File: src/rtl/imu_quat_bracket_selector.sv
// imu_quat_bracket_selector: ring-buffers timestamped Q16.16 IMU quaternions and,
// for each target timestamp, returns the bracketing sample pair plus the
// Q16.16 interpolation fraction for the downstream SLERP stage.
// Optional feature macro: QUAT_HEMI_FIX_EN (negates q2 when dot(q1,q2) < 0).
module imu_quat_bracket_selector #(
    parameter int unsigned DEPTH = 8,
    parameter int unsigned TS_W  = 32
) (
    input  logic              clk,
    input  logic              rst_n,
    input  logic              imu_valid,
    output logic              imu_ready,
    input  logic [0:3][31:0]  imu_q,
    input  logic [TS_W-1:0]   imu_ts,
    input  logic              req_valid,
    output logic              req_ready,
    input  logic [TS_W-1:0]   req_ts,
    output logic              out_valid,
    input  logic              out_ready,
    output logic [0:3][31:0]  q1,
    output logic [0:3][31:0]  q2,
    output logic [31:0]       t,
    output logic [1:0]        status,
    output logic [7:0]        drop_cnt
);

    localparam int unsigned PTR_W = $clog2(DEPTH);
    localparam int unsigned CNT_W = PTR_W + 1;
    localparam int unsigned REM_W = TS_W + 17;

    typedef enum logic [2:0] {
        S_IDLE,
        S_SEARCH,
        S_DIVIDE,
`ifdef QUAT_HEMI_FIX_EN
        S_HEMI,
`endif
        S_OUT
    } state_t;

    state_t                  state_q, state_d;
    logic [0:3][31:0]        smp_quat_q [DEPTH];
    logic [0:3][31:0]        smp_quat_d [DEPTH];
    logic [TS_W-1:0]         smp_ts_q   [DEPTH];
    logic [TS_W-1:0]         smp_ts_d   [DEPTH];
    logic [PTR_W-1:0]        wr_ptr_q, wr_ptr_d;
    logic [CNT_W-1:0]        count_q, count_d;
    logic [7:0]              drop_cnt_q, drop_cnt_d;
    logic [PTR_W-1:0]        scan_q, scan_d;
    logic [TS_W-1:0]         req_ts_q, req_ts_d;
    logic [REM_W-1:0]        rem_q, rem_d;
    logic [TS_W-1:0]         den_q, den_d;
    logic [3:0]              div_cnt_q, div_cnt_d;
    logic [0:3][31:0]        q1_q, q1_d, q2_q, q2_d;
    logic [31:0]             t_q, t_d;
    logic [1:0]              status_q, status_d;
    logic                    out_valid_q, out_valid_d;
    logic                    imu_ready_q, imu_ready_d;
    logic                    req_ready_q, req_ready_d;

    logic [PTR_W-1:0]        newest_idx, oldest_idx, cur_idx, nxt_idx;
    logic [REM_W-1:0]        rem_shift, den_ext;

    assign newest_idx = wr_ptr_q - PTR_W'(1);
    assign oldest_idx = wr_ptr_q - count_q[PTR_W-1:0];
    assign cur_idx    = oldest_idx + scan_q;
    assign nxt_idx    = cur_idx + PTR_W'(1);
    assign rem_shift  = {rem_q[REM_W-2:0], 1'b0};
    assign den_ext    = REM_W'(den_q);

`ifdef QUAT_HEMI_FIX_EN
    logic signed [63:0] dot;

    // 64-bit accumulated dot product of the latched bracket pair
    always_comb begin
        dot = '0;
        for (int k = 0; k < 4; k++) begin
            dot = dot + 64'($signed(q1_q[k])) * 64'($signed(q2_q[k]));
        end
    end
`endif

    // Sample buffer write: append monotonic samples, overwrite oldest when full
    always_comb begin
        smp_quat_d = smp_quat_q;
        smp_ts_d   = smp_ts_q;
        wr_ptr_d   = wr_ptr_q;
        count_d    = count_q;
        drop_cnt_d = drop_cnt_q;
        if (imu_valid && imu_ready_q) begin
            if ((count_q != '0) && (imu_ts <= smp_ts_q[newest_idx])) begin
                if (drop_cnt_q != 8'hFF) begin
                    drop_cnt_d = drop_cnt_q + 8'd1;
                end
            end else begin
                smp_quat_d[wr_ptr_q] = imu_q;
                smp_ts_d[wr_ptr_q]   = imu_ts;
                wr_ptr_d             = wr_ptr_q + PTR_W'(1);
                if (count_q != CNT_W'(DEPTH)) begin
                    count_d = count_q + CNT_W'(1);
                end
            end
        end
    end

    // Request FSM: search bracket, divide for fraction, present result
    always_comb begin
        state_d   = state_q;
        scan_d    = scan_q;
        req_ts_d  = req_ts_q;
        rem_d     = rem_q;
        den_d     = den_q;
        div_cnt_d = div_cnt_q;
        q1_d      = q1_q;
        q2_d      = q2_q;
        t_d       = t_q;
        status_d  = status_q;
        unique case (state_q)
            S_IDLE: begin
                if (req_valid && req_ready_q) begin
                    req_ts_d = req_ts;
                    // emptiness is judged after a same-cycle write commits
                    if (count_d == '0) begin
                        q1_d     = '0;
                        q2_d     = '0;
                        t_d      = '0;
                        status_d = 2'b11;
                        state_d  = S_OUT;
                    end else begin
                        scan_d  = '0;
                        state_d = S_SEARCH;
                    end
                end
            end
            S_SEARCH: begin
                if ((scan_q == '0) && (req_ts_q < smp_ts_q[cur_idx])) begin
                    q1_d     = smp_quat_q[cur_idx];
                    q2_d     = smp_quat_q[cur_idx];
                    t_d      = '0;
                    status_d = 2'b01;
                    state_d  = S_OUT;
                end else if (CNT_W'(scan_q) == (count_q - CNT_W'(1))) begin
                    q1_d     = smp_quat_q[cur_idx];
                    q2_d     = smp_quat_q[cur_idx];
                    t_d      = '0;
                    status_d = 2'b10;
                    state_d  = S_OUT;
                end else if (req_ts_q < smp_ts_q[nxt_idx]) begin
                    q1_d      = smp_quat_q[cur_idx];
                    q2_d      = smp_quat_q[nxt_idx];
                    rem_d     = REM_W'(req_ts_q - smp_ts_q[cur_idx]);
                    den_d     = smp_ts_q[nxt_idx] - smp_ts_q[cur_idx];
                    div_cnt_d = '0;
                    t_d       = '0;
                    status_d  = 2'b00;
                    state_d   = S_DIVIDE;
                end else begin
                    scan_d = scan_q + PTR_W'(1);
                end
            end
            S_DIVIDE: begin
                // restoring division, one quotient bit per cycle, MSB first
                if (rem_shift >= den_ext) begin
                    rem_d = rem_shift - den_ext;
                    t_d   = {t_q[30:0], 1'b1};
                end else begin
                    rem_d = rem_shift;
                    t_d   = {t_q[30:0], 1'b0};
                end
                div_cnt_d = div_cnt_q + 4'd1;
                if (div_cnt_q == 4'd15) begin
`ifdef QUAT_HEMI_FIX_EN
                    state_d = S_HEMI;
`else
                    state_d = S_OUT;
`endif
                end
            end
`ifdef QUAT_HEMI_FIX_EN
            S_HEMI: begin
                if (dot[63]) begin
                    for (int k = 0; k < 4; k++) begin
                        q2_d[k] = -q2_q[k];
                    end
                end
                state_d = S_OUT;
            end
`endif
            S_OUT: begin
                if (out_ready) begin
                    state_d = S_IDLE;
                end
            end
            default: state_d = S_IDLE;
        endcase
    end

    // Handshake flags are registered from the next state
    always_comb begin
        out_valid_d = (state_d == S_OUT);
        imu_ready_d = (state_d != S_SEARCH);
        req_ready_d = (state_d == S_IDLE);
    end

    // State and datapath registers
    always_ff @(posedge clk or negedge rst_n) begin
        if (!rst_n) begin
            state_q     <= S_IDLE;
            smp_quat_q  <= '{default: '0};
            smp_ts_q    <= '{default: '0};
            wr_ptr_q    <= '0;
            count_q     <= '0;
            drop_cnt_q  <= '0;
            scan_q      <= '0;
            req_ts_q    <= '0;
            rem_q       <= '0;
            den_q       <= '0;
            div_cnt_q   <= '0;
            q1_q        <= '0;
            q2_q        <= '0;
            t_q         <= '0;
            status_q    <= '0;
            out_valid_q <= 1'b0;
            imu_ready_q <= 1'b1;
            req_ready_q <= 1'b1;
        end else begin
            state_q     <= state_d;
            smp_quat_q  <= smp_quat_d;
            smp_ts_q    <= smp_ts_d;
            wr_ptr_q    <= wr_ptr_d;
            count_q     <= count_d;
            drop_cnt_q  <= drop_cnt_d;
            scan_q      <= scan_d;
            req_ts_q    <= req_ts_d;
            rem_q       <= rem_d;
            den_q       <= den_d;
            div_cnt_q   <= div_cnt_d;
            q1_q        <= q1_d;
            q2_q        <= q2_d;
            t_q         <= t_d;
            status_q    <= status_d;
            out_valid_q <= out_valid_d;
            imu_ready_q <= imu_ready_d;
            req_ready_q <= req_ready_d;
        end
    end

    assign imu_ready = imu_ready_q;
    assign req_ready = req_ready_q;
    assign out_valid = out_valid_q;
    assign q1        = q1_q;
    assign q2        = q2_q;
    assign t         = t_q;
    assign status    = status_q;
    assign drop_cnt  = drop_cnt_q;

endmodule

File: config.mk
export PLATFORM = asap7
export DESIGN_NAME = imu_quat_bracket_selector
export DESIGN_NICKNAME = d
export VERILOG_FILES = /design/src/rtl/imu_quat_bracket_selector.sv
export SDC_FILE = /design/constraint.sdc
export NUM_CORES = 2
export LEC_CHECK = 0
export BUFFER_PORTS_ARGS = -buffer_cell BUFx3_ASAP7_75t_R
export CELL_PAD_IN_SITES_DETAIL_PLACEMENT = 1
export CELL_PAD_IN_SITES_GLOBAL_PLACEMENT = 1
export CORE_UTILIZATION = 51
export CORNER = TC
export CTS_BUF_LIST = BUFx8_ASAP7_75t_R
export DETAILED_ROUTE_END_ITERATION = 10
export PLACE_DENSITY = 0.85
export SLEW_MARGIN = 20
export SYNTH_ARGS = -nofsm -noshare
export SYNTH_HDL_FRONTEND = slang
export SYNTH_SLANG_ARGS = --single-unit
File: constraint.sdc
# times in ps, capacitances in fF
create_clock -name clk -period 1261 [get_ports clk]
set_clock_uncertainty 10 [all_clocks]
set_input_delay 126.1 -clock clk [delete_from_list [all_inputs] [get_ports clk]]
set_output_delay 126.1 -clock clk [all_outputs]
set_load 2 [all_outputs]
# [Word level (Yosys, flattened, before mapping)]
# Index checks and enable logic that the tools add are counted.
[classes] n_addsub=13 bitwise_logic=7 reduce_logical=21 magnitude_cmp=9 eq_ne=17 n_mux=70
[ops] op="$mux 128" count=13
[ops] op="$bwmux 1024" count=1
[ops] op="$bmux 128 s3" count=2
[ops] op="$pmux 128 s2" count=2
[ops] op="$demux 128 s3" count=1
[ops] op="$mux 32" count=12
[ops] op="$bmux 32 s3" count=3
[ops] op="$bwmux 256" count=1
[ops] op="$mux 48" count=4
[ops] op="$demux 32 s3" count=1
[ops] op="$pmux 32 s3" count=1
[ops] op="$pmux 48 s2" count=1
[ops] op="$lt 32x32->1" count=2
[ops] op="$ge 49x32->1" count=1
[ops] op="$sub 48x32->48" count=1
[ops] op="$mux 3" count=11
[ops] op="$sub 32x32->33" count=1
[ops] op="$le 32x32->1" count=1
[ops] op="$sub 32x32->32" count=1
[ops] op="$mux 4" count=6
[ops] op="$ge 4x4->1 const B" count=4
[ops] op="$not 3->4" count=4
[ops] op="$reduce_and 4->1" count=4
[ops] op="$ne 2x2->1 const B" count=7
[ops] op="31 further kinds" count=52
[totals] out_inout_bits=301 inputBits=197 register_bits=1710 wordCells=199

# [Logic depth before layout (Yosys ltp)]
[logic_depth] ltp_word=14 mapped_depth=29 ltp_nobuf=22

# [Worst setup path before layout]
# Ideal clock, no wire load.
[synth_timing] path_kind="register to register" start="register wr_ptr_q[1]" end="register den_q[28]" path_slack_ps=257.5 period_less_slack_ps=1003.5 path_buffers=6 required_time_ps=1231.7 setup_time_ps=19.3 arrival_ps=974.2 path_stages_with_launch=25 cell_sequence="DFFASRHQNx1 BUFx2 INVx1 BUFx2 FAx1 FAx1 INVx1 BUFx2 BUFx2 BUFx2 BUFx2 OA211x2 OA21x2 OA21x2 INVx1 FAx1 OA211x2 OR5x1 AOI21x1 AO21x1 AOI211x1 OA211x2 OA21x2 XOR2x2 AO21x1"
[synth_between] elab_chain_cells=10 word_cells_on_any_way=17 classes_between="add/sub (4); order compare (2); mux (6); bitwise (3); reduce/logical (2)"
[synth_lines] element="start, declared" line="46" rtl="logic [PTR_W-1:0] wr_ptr_q, wr_ptr_d;"
[synth_lines] element="start signal, assigned" line="230" rtl="wr_ptr_q <= wr_ptr_d;"
[synth_lines] element="$sub 3x3->3 *" line="65" rtl="assign oldest_idx = wr_ptr_q - count_q[PTR_W-1:0];"
[synth_lines] element="$add 3x3->3 *" line="66" rtl="assign cur_idx = oldest_idx + scan_q;"
[synth_lines] element="branches (longest 8 deep; another with $lt 32x32->1)"
[synth_lines] element="end signal, assigned" line="236" rtl="den_q <= den_d;"
[synth_lines] element="end, declared" line="52" rtl="logic [TS_W-1:0] den_q, den_d;"
# Mark *: on every way between the ends. The select of a mux whose other input is x is not followed.
# A chain may end at the register's enable or synchronous reset.

# [Worst setup path in the final report]
[layout_timing] start="register scan_q[1]" end="register q1_q, in the netlist q1[32]"
[layout_between] elab_chain_cells=9 word_cells_on_any_way=24 classes_between="add/sub (2); order compare (2); eq/ne (2); mux (13); bitwise (2); reduce/logical (3)"
[layout_lines] element="start, declared" line="49" rtl="logic [PTR_W-1:0] scan_q, scan_d;"
[layout_lines] element="start signal, assigned" line="233" rtl="scan_q <= scan_d;"
[layout_lines] element="$add 3x3->3" line="66"
[layout_lines] element="$add 3x1->3 / $not 3->4 (equally long branches)"
[layout_lines] element="$not 3->4 (not written as such) (tied with other cells)" line="148" rtl="end else if (req_ts_q < smp_ts_q[nxt_idx]) begin"
[layout_lines] element="$bmux 32 s3 (tied with other cells)" line="148"
[layout_lines] element="$mux 32 (not written as such) (tied with other cells) (2 in series)" line="148"
[layout_lines] element="$lt 32x32->1 (tied with other cells)" line="148"
[layout_lines] element="$ne 4x4->1 (no source line) / $mux 128 (equally long branches)"
[layout_lines] element="$reduce_and 4->1 (no source line) / $pmux 128 s2 (equally long branches)"
[layout_lines] element="end signal, assigned" line="238" rtl="q1_q <= q1_d;"
[layout_lines] element="end, declared" line="54" rtl="logic [0:3][31:0] q1_q, q1_d, q2_q, q2_d;"
# Parallel ways exist; a longest one is shown, timed or not. The select of a mux whose other input is x is not followed.

==> impl_metrics.py <==
metrics = {
    "outcome": {
        "outcome": "complete, but fails checks",
        "violations": "max-slew violations",
    },
    "worst_setup_path": {
        "crit_required_ps": 1360,
        "ff2ff_path_depth": 20,
        "path_class": "register to register",
        "timing.rr.end": "q1[32]$_DFFE_PN0P_",
        "critical_path_peak_fanout": 71,
        "startpoint": "scan_q[1]$_DFFE_PN0P_",
        "arrival_ps": 1290,
        "cp-start-kind": "register",
        "r2r_setup_slack_ps": 71,
        "end_kind": "register",
        "timing.rr.start": "scan_q[1]$_DFFE_PN0P_",
    },
    "grt": {
        "grt_max_degree": 168,
        "grt_pass1_wl_mm": 69.6,
        "overflow": 0,
        "grtUsageTotal_pct": 16.1,
        "grt_pass1_vias": 116676,
    },
    "finish": {
        "fin_cells": 15064,
        "fillers": 22664,
        "syn_to_final_growth_pct": 9.84,
        "drive_above_1_share_pct": 25.2,
        "multiInputGateArea_sq_um": 837,
        "register_area_sq_um": 648,
        "fin_nets": 14473,
        "diodes": 0,
        "fin_area_sq_um": 1780,
    },
    "route": {
        "drt_pre_antenna_iters": 6,
        "routed_wl_mm": 47.5,
        "ant_nets": 0,
        "drt-initial-drc-count": 3782,
        "via_per_inst": 8.55,
        "via_count": 128812,
        "wl_per_cell_um": 3.15,
        "remaining_drc_errors": 0,
    },
    "clocking": {
        "ctsHoldBuffers": 163,
        "cts_setup_buffers": 0,
        "clock-sinks": 1709,
        "clockBufferDepth": 4,
        "cts_root_buf": "BUFx8",
        "clk_latency_ps": 135,
        "cts.clk_slew.worst_paths_ps": 15,
        "htreeDepth": 4,
        "cts_resized": 0,
        "cts_tree": "done",
        "cts_buffers": 217,
    },
    "timing": {
        "rsz0062_at_grt": "false",
        "max_freq_mhz": 840,
        "hold_viol": 0,
        "fin_setup_tns_ps": 0,
        "finalSetupViolations": 0,
        "slew_violations": 175,
        "period_needed_ps": 1190,
        "tightest_slew_ps": 424,
        "relSlewSlack_pct": -32.5,
        "period_share_pct": 94.4,
    },
    "synth": {
        "async_flop_share_pct": 100,
        "synthTopCellsByArea": "DFFASRHQNx1 40%, OA211x2 10%, AO21x1 9.6%",
        "ys.flop_type": "DFFASRHQNx1",
        "ys_ff_latch": 1709,
        "synth_warnings": 1,
        "yosysTopAreaCell": "DFFASRHQNx1",
        "synth_top_area_share_pct": 40.1,
        "synth_area_per_cell_sq_um": 0.129,
        "netlist_area_sq_um": 1620,
        "seq_area_frac_synth_pct": 40.1,
        "syn_inst": 12500,
        "ys_types": 43,
    },
    "min_path": {
        "min_to": "smp_ts_q[237]$_DFFE_PN0P_",
        "hold_path_depth": 2,
        "min_path_type": "primary input to register",
        "min_from": "imu_ts[13]",
    },
    "power": {
        "power.density_nw_per_um2": 2670,
        "p_leak_uw": 1.60,
        "power_uw": 4730,
        "ir_worst_vdd_v": 0.00120,
    },
    "placed_design": {
        "placed_area_sq_um": 1700,
        "dpl.hpwl_mm": 30.1,
        "place_inst": 14490,
        "place_congestion": 0.629,
        "io_buffers": 497,
    },
    "die": {
        "rows": 208,
        "coreArea_sq_um": 3160,
        "pin_count": 498,
        "start_util_pct": 51.1,
        "dieArea_sq_um": 3400,
        "fp.dieW_um": 58.3,
        "die_y_um": 58.3,
    },
    "flow_run": {
        "max-cap-violations": 0,
    },
}
synthesized netlist by cell type (38+ instances only):
master and count:
AO21x1 1769, NOR2x1 1241, OR2x2 68, OR3x1 664, OR4x1 47, AND4x1 56, AO221x1 38, DFFASRHQNx1 1709
OA211x2 1408, OAI22x1 38, BUFx2 986, AND2x2 474, AND3x1 316, MAJx2 89, OA21x2 139, AO32x1 193
NAND2x1 1413, XNOR2x2 221, OAI21x1 86, INVx1 1262, AOI21x1 48
worst max path at each step:
stage / endpoint / slack, ps / depth (start not counted)
floorplan: den_q[28]$_DFFE_PN0P_ / 257 / 24
global placement: status[1]$_DFFE_PN0P_ / 119 / 20
detailed placement: q1[32]$_DFFE_PN0P_ / 98 / 18
CTS: q1[32]$_DFFE_PN0P_ / 94 / 18
global route: q1[32]$_DFFE_PN0P_ / 45 / 19
finish: q1[32]$_DFFE_PN0P_ / 71 / 20
cell usage in the layout, fill, tap and decap left out, types with 86 or more instances in the layout:
cell type | netlist | layout
OR3x1 | 664 | 664
INVx1 | 1262 | 1341
OA211x2 | 1408 | 1408
MAJx2 | 89 | 89
DFFASRHQNx1 | 1709 | 1709
OAI21x1 | 86 | 86
XNOR2x2 | 221 | 221
BUFx8 | 0 | 269
BUFx3 | 32 | 591
TIEHIx1 | 1 | 1709
NAND2x1 | 1413 | 1413
BUFx2 | 986 | 163
AO32x1 | 193 | 193
NOR2x1 | 1241 | 1241
OA21x2 | 139 | 139
AND2x2 | 474 | 474
AND3x1 | 316 | 316
AO21x1 | 1769 | 1768
layer usage:
layer	share of wire [%]	vias up	track usage, %	wire length, um
M7	0.0042	-	0	2
M3	50	10459	33.8	23500
M1	-	44399	-	-
M2	32	72961	37.7	15400
M5	2.6	6	2.68	1240
M6	0.0042	2	0	2
M4	15	985	4.60	7280
sequential cells by signal, indices dropped and copies added (netlist names), 4 cells and up:
signal	cells
count_q	4
den_q	32
div_cnt_q	4
drop_cnt	8
q1	128
q2	128
rem_q	48
req_ts_q	32
smp_quat_q	1024
smp_ts_q	256
t	32
metrics by stage:
| step | util [%] | hold slack (ps) | worst slack (ps) |
|---|---|---|---|
| 5_1_grt | 56.2 | 4.00 | 44.5 |
| 6_report | 56.2 | 19.2 | 70.5 |
| 2_1_floorplan | - | 45.2 | 257 |
| 3_3_place_gp | 53.8 | 47.7 | 119 |
| 3_5_place_dp | 53.8 | 50.2 | 97.9 |
| 4_1_cts | 55.9 | 0.227 | 94.0 |
logic make-up after synthesis:
family                     synth area share (%)
DFF                                        40.1
AOI/OAI and AO/OA                          24.6
buffers and inverters                      8.11
xor gates and xnor gates                   2.50
and+or+nand+nor                            24.0
adders and majority gates                 0.786
other                                   0.00271
critical path: stages (launching register included):
cell and delay (ps):
DFFASRHQNx1 82, INVx1 38, FAx1 107, FAx1 96
BUFx3 64, INVx4 83, BUFx6f 58, NAND2x1 14
OA211x2 39, OR3x1 44, AND2x2 38, XNOR2x2 33
NOR2x1 26, AND3x1 27, NAND3x1 29, AO21x1 32
AO31x2 31, AND2x2 61, AO21x2 81, BUFx3 58
AO32x1 45
power by group:
group / internal, uW / switching (uW) / leakage, uW
sequential: 1550 / 109 / 0.326
combinational: 768 / 949 / 1.21
clock: 738 / 621 / 0.0689
area by class of cell:
cell class | count | area share, %
Multi-Input combinational cell | 8501 | 47.2
Sequential cell | 1709 | 36.5
Timing Repair Buffer | 871 | 4.99
Tie cell | 1709 | 4.21
Inverter | 1262 | 3.11
Clock buffer | 269 | 2.65
Tap cell | 626 | 1.03
Clock inverter | 117 | 0.355
Note: power is estimated with default switching activity, not from simulation.
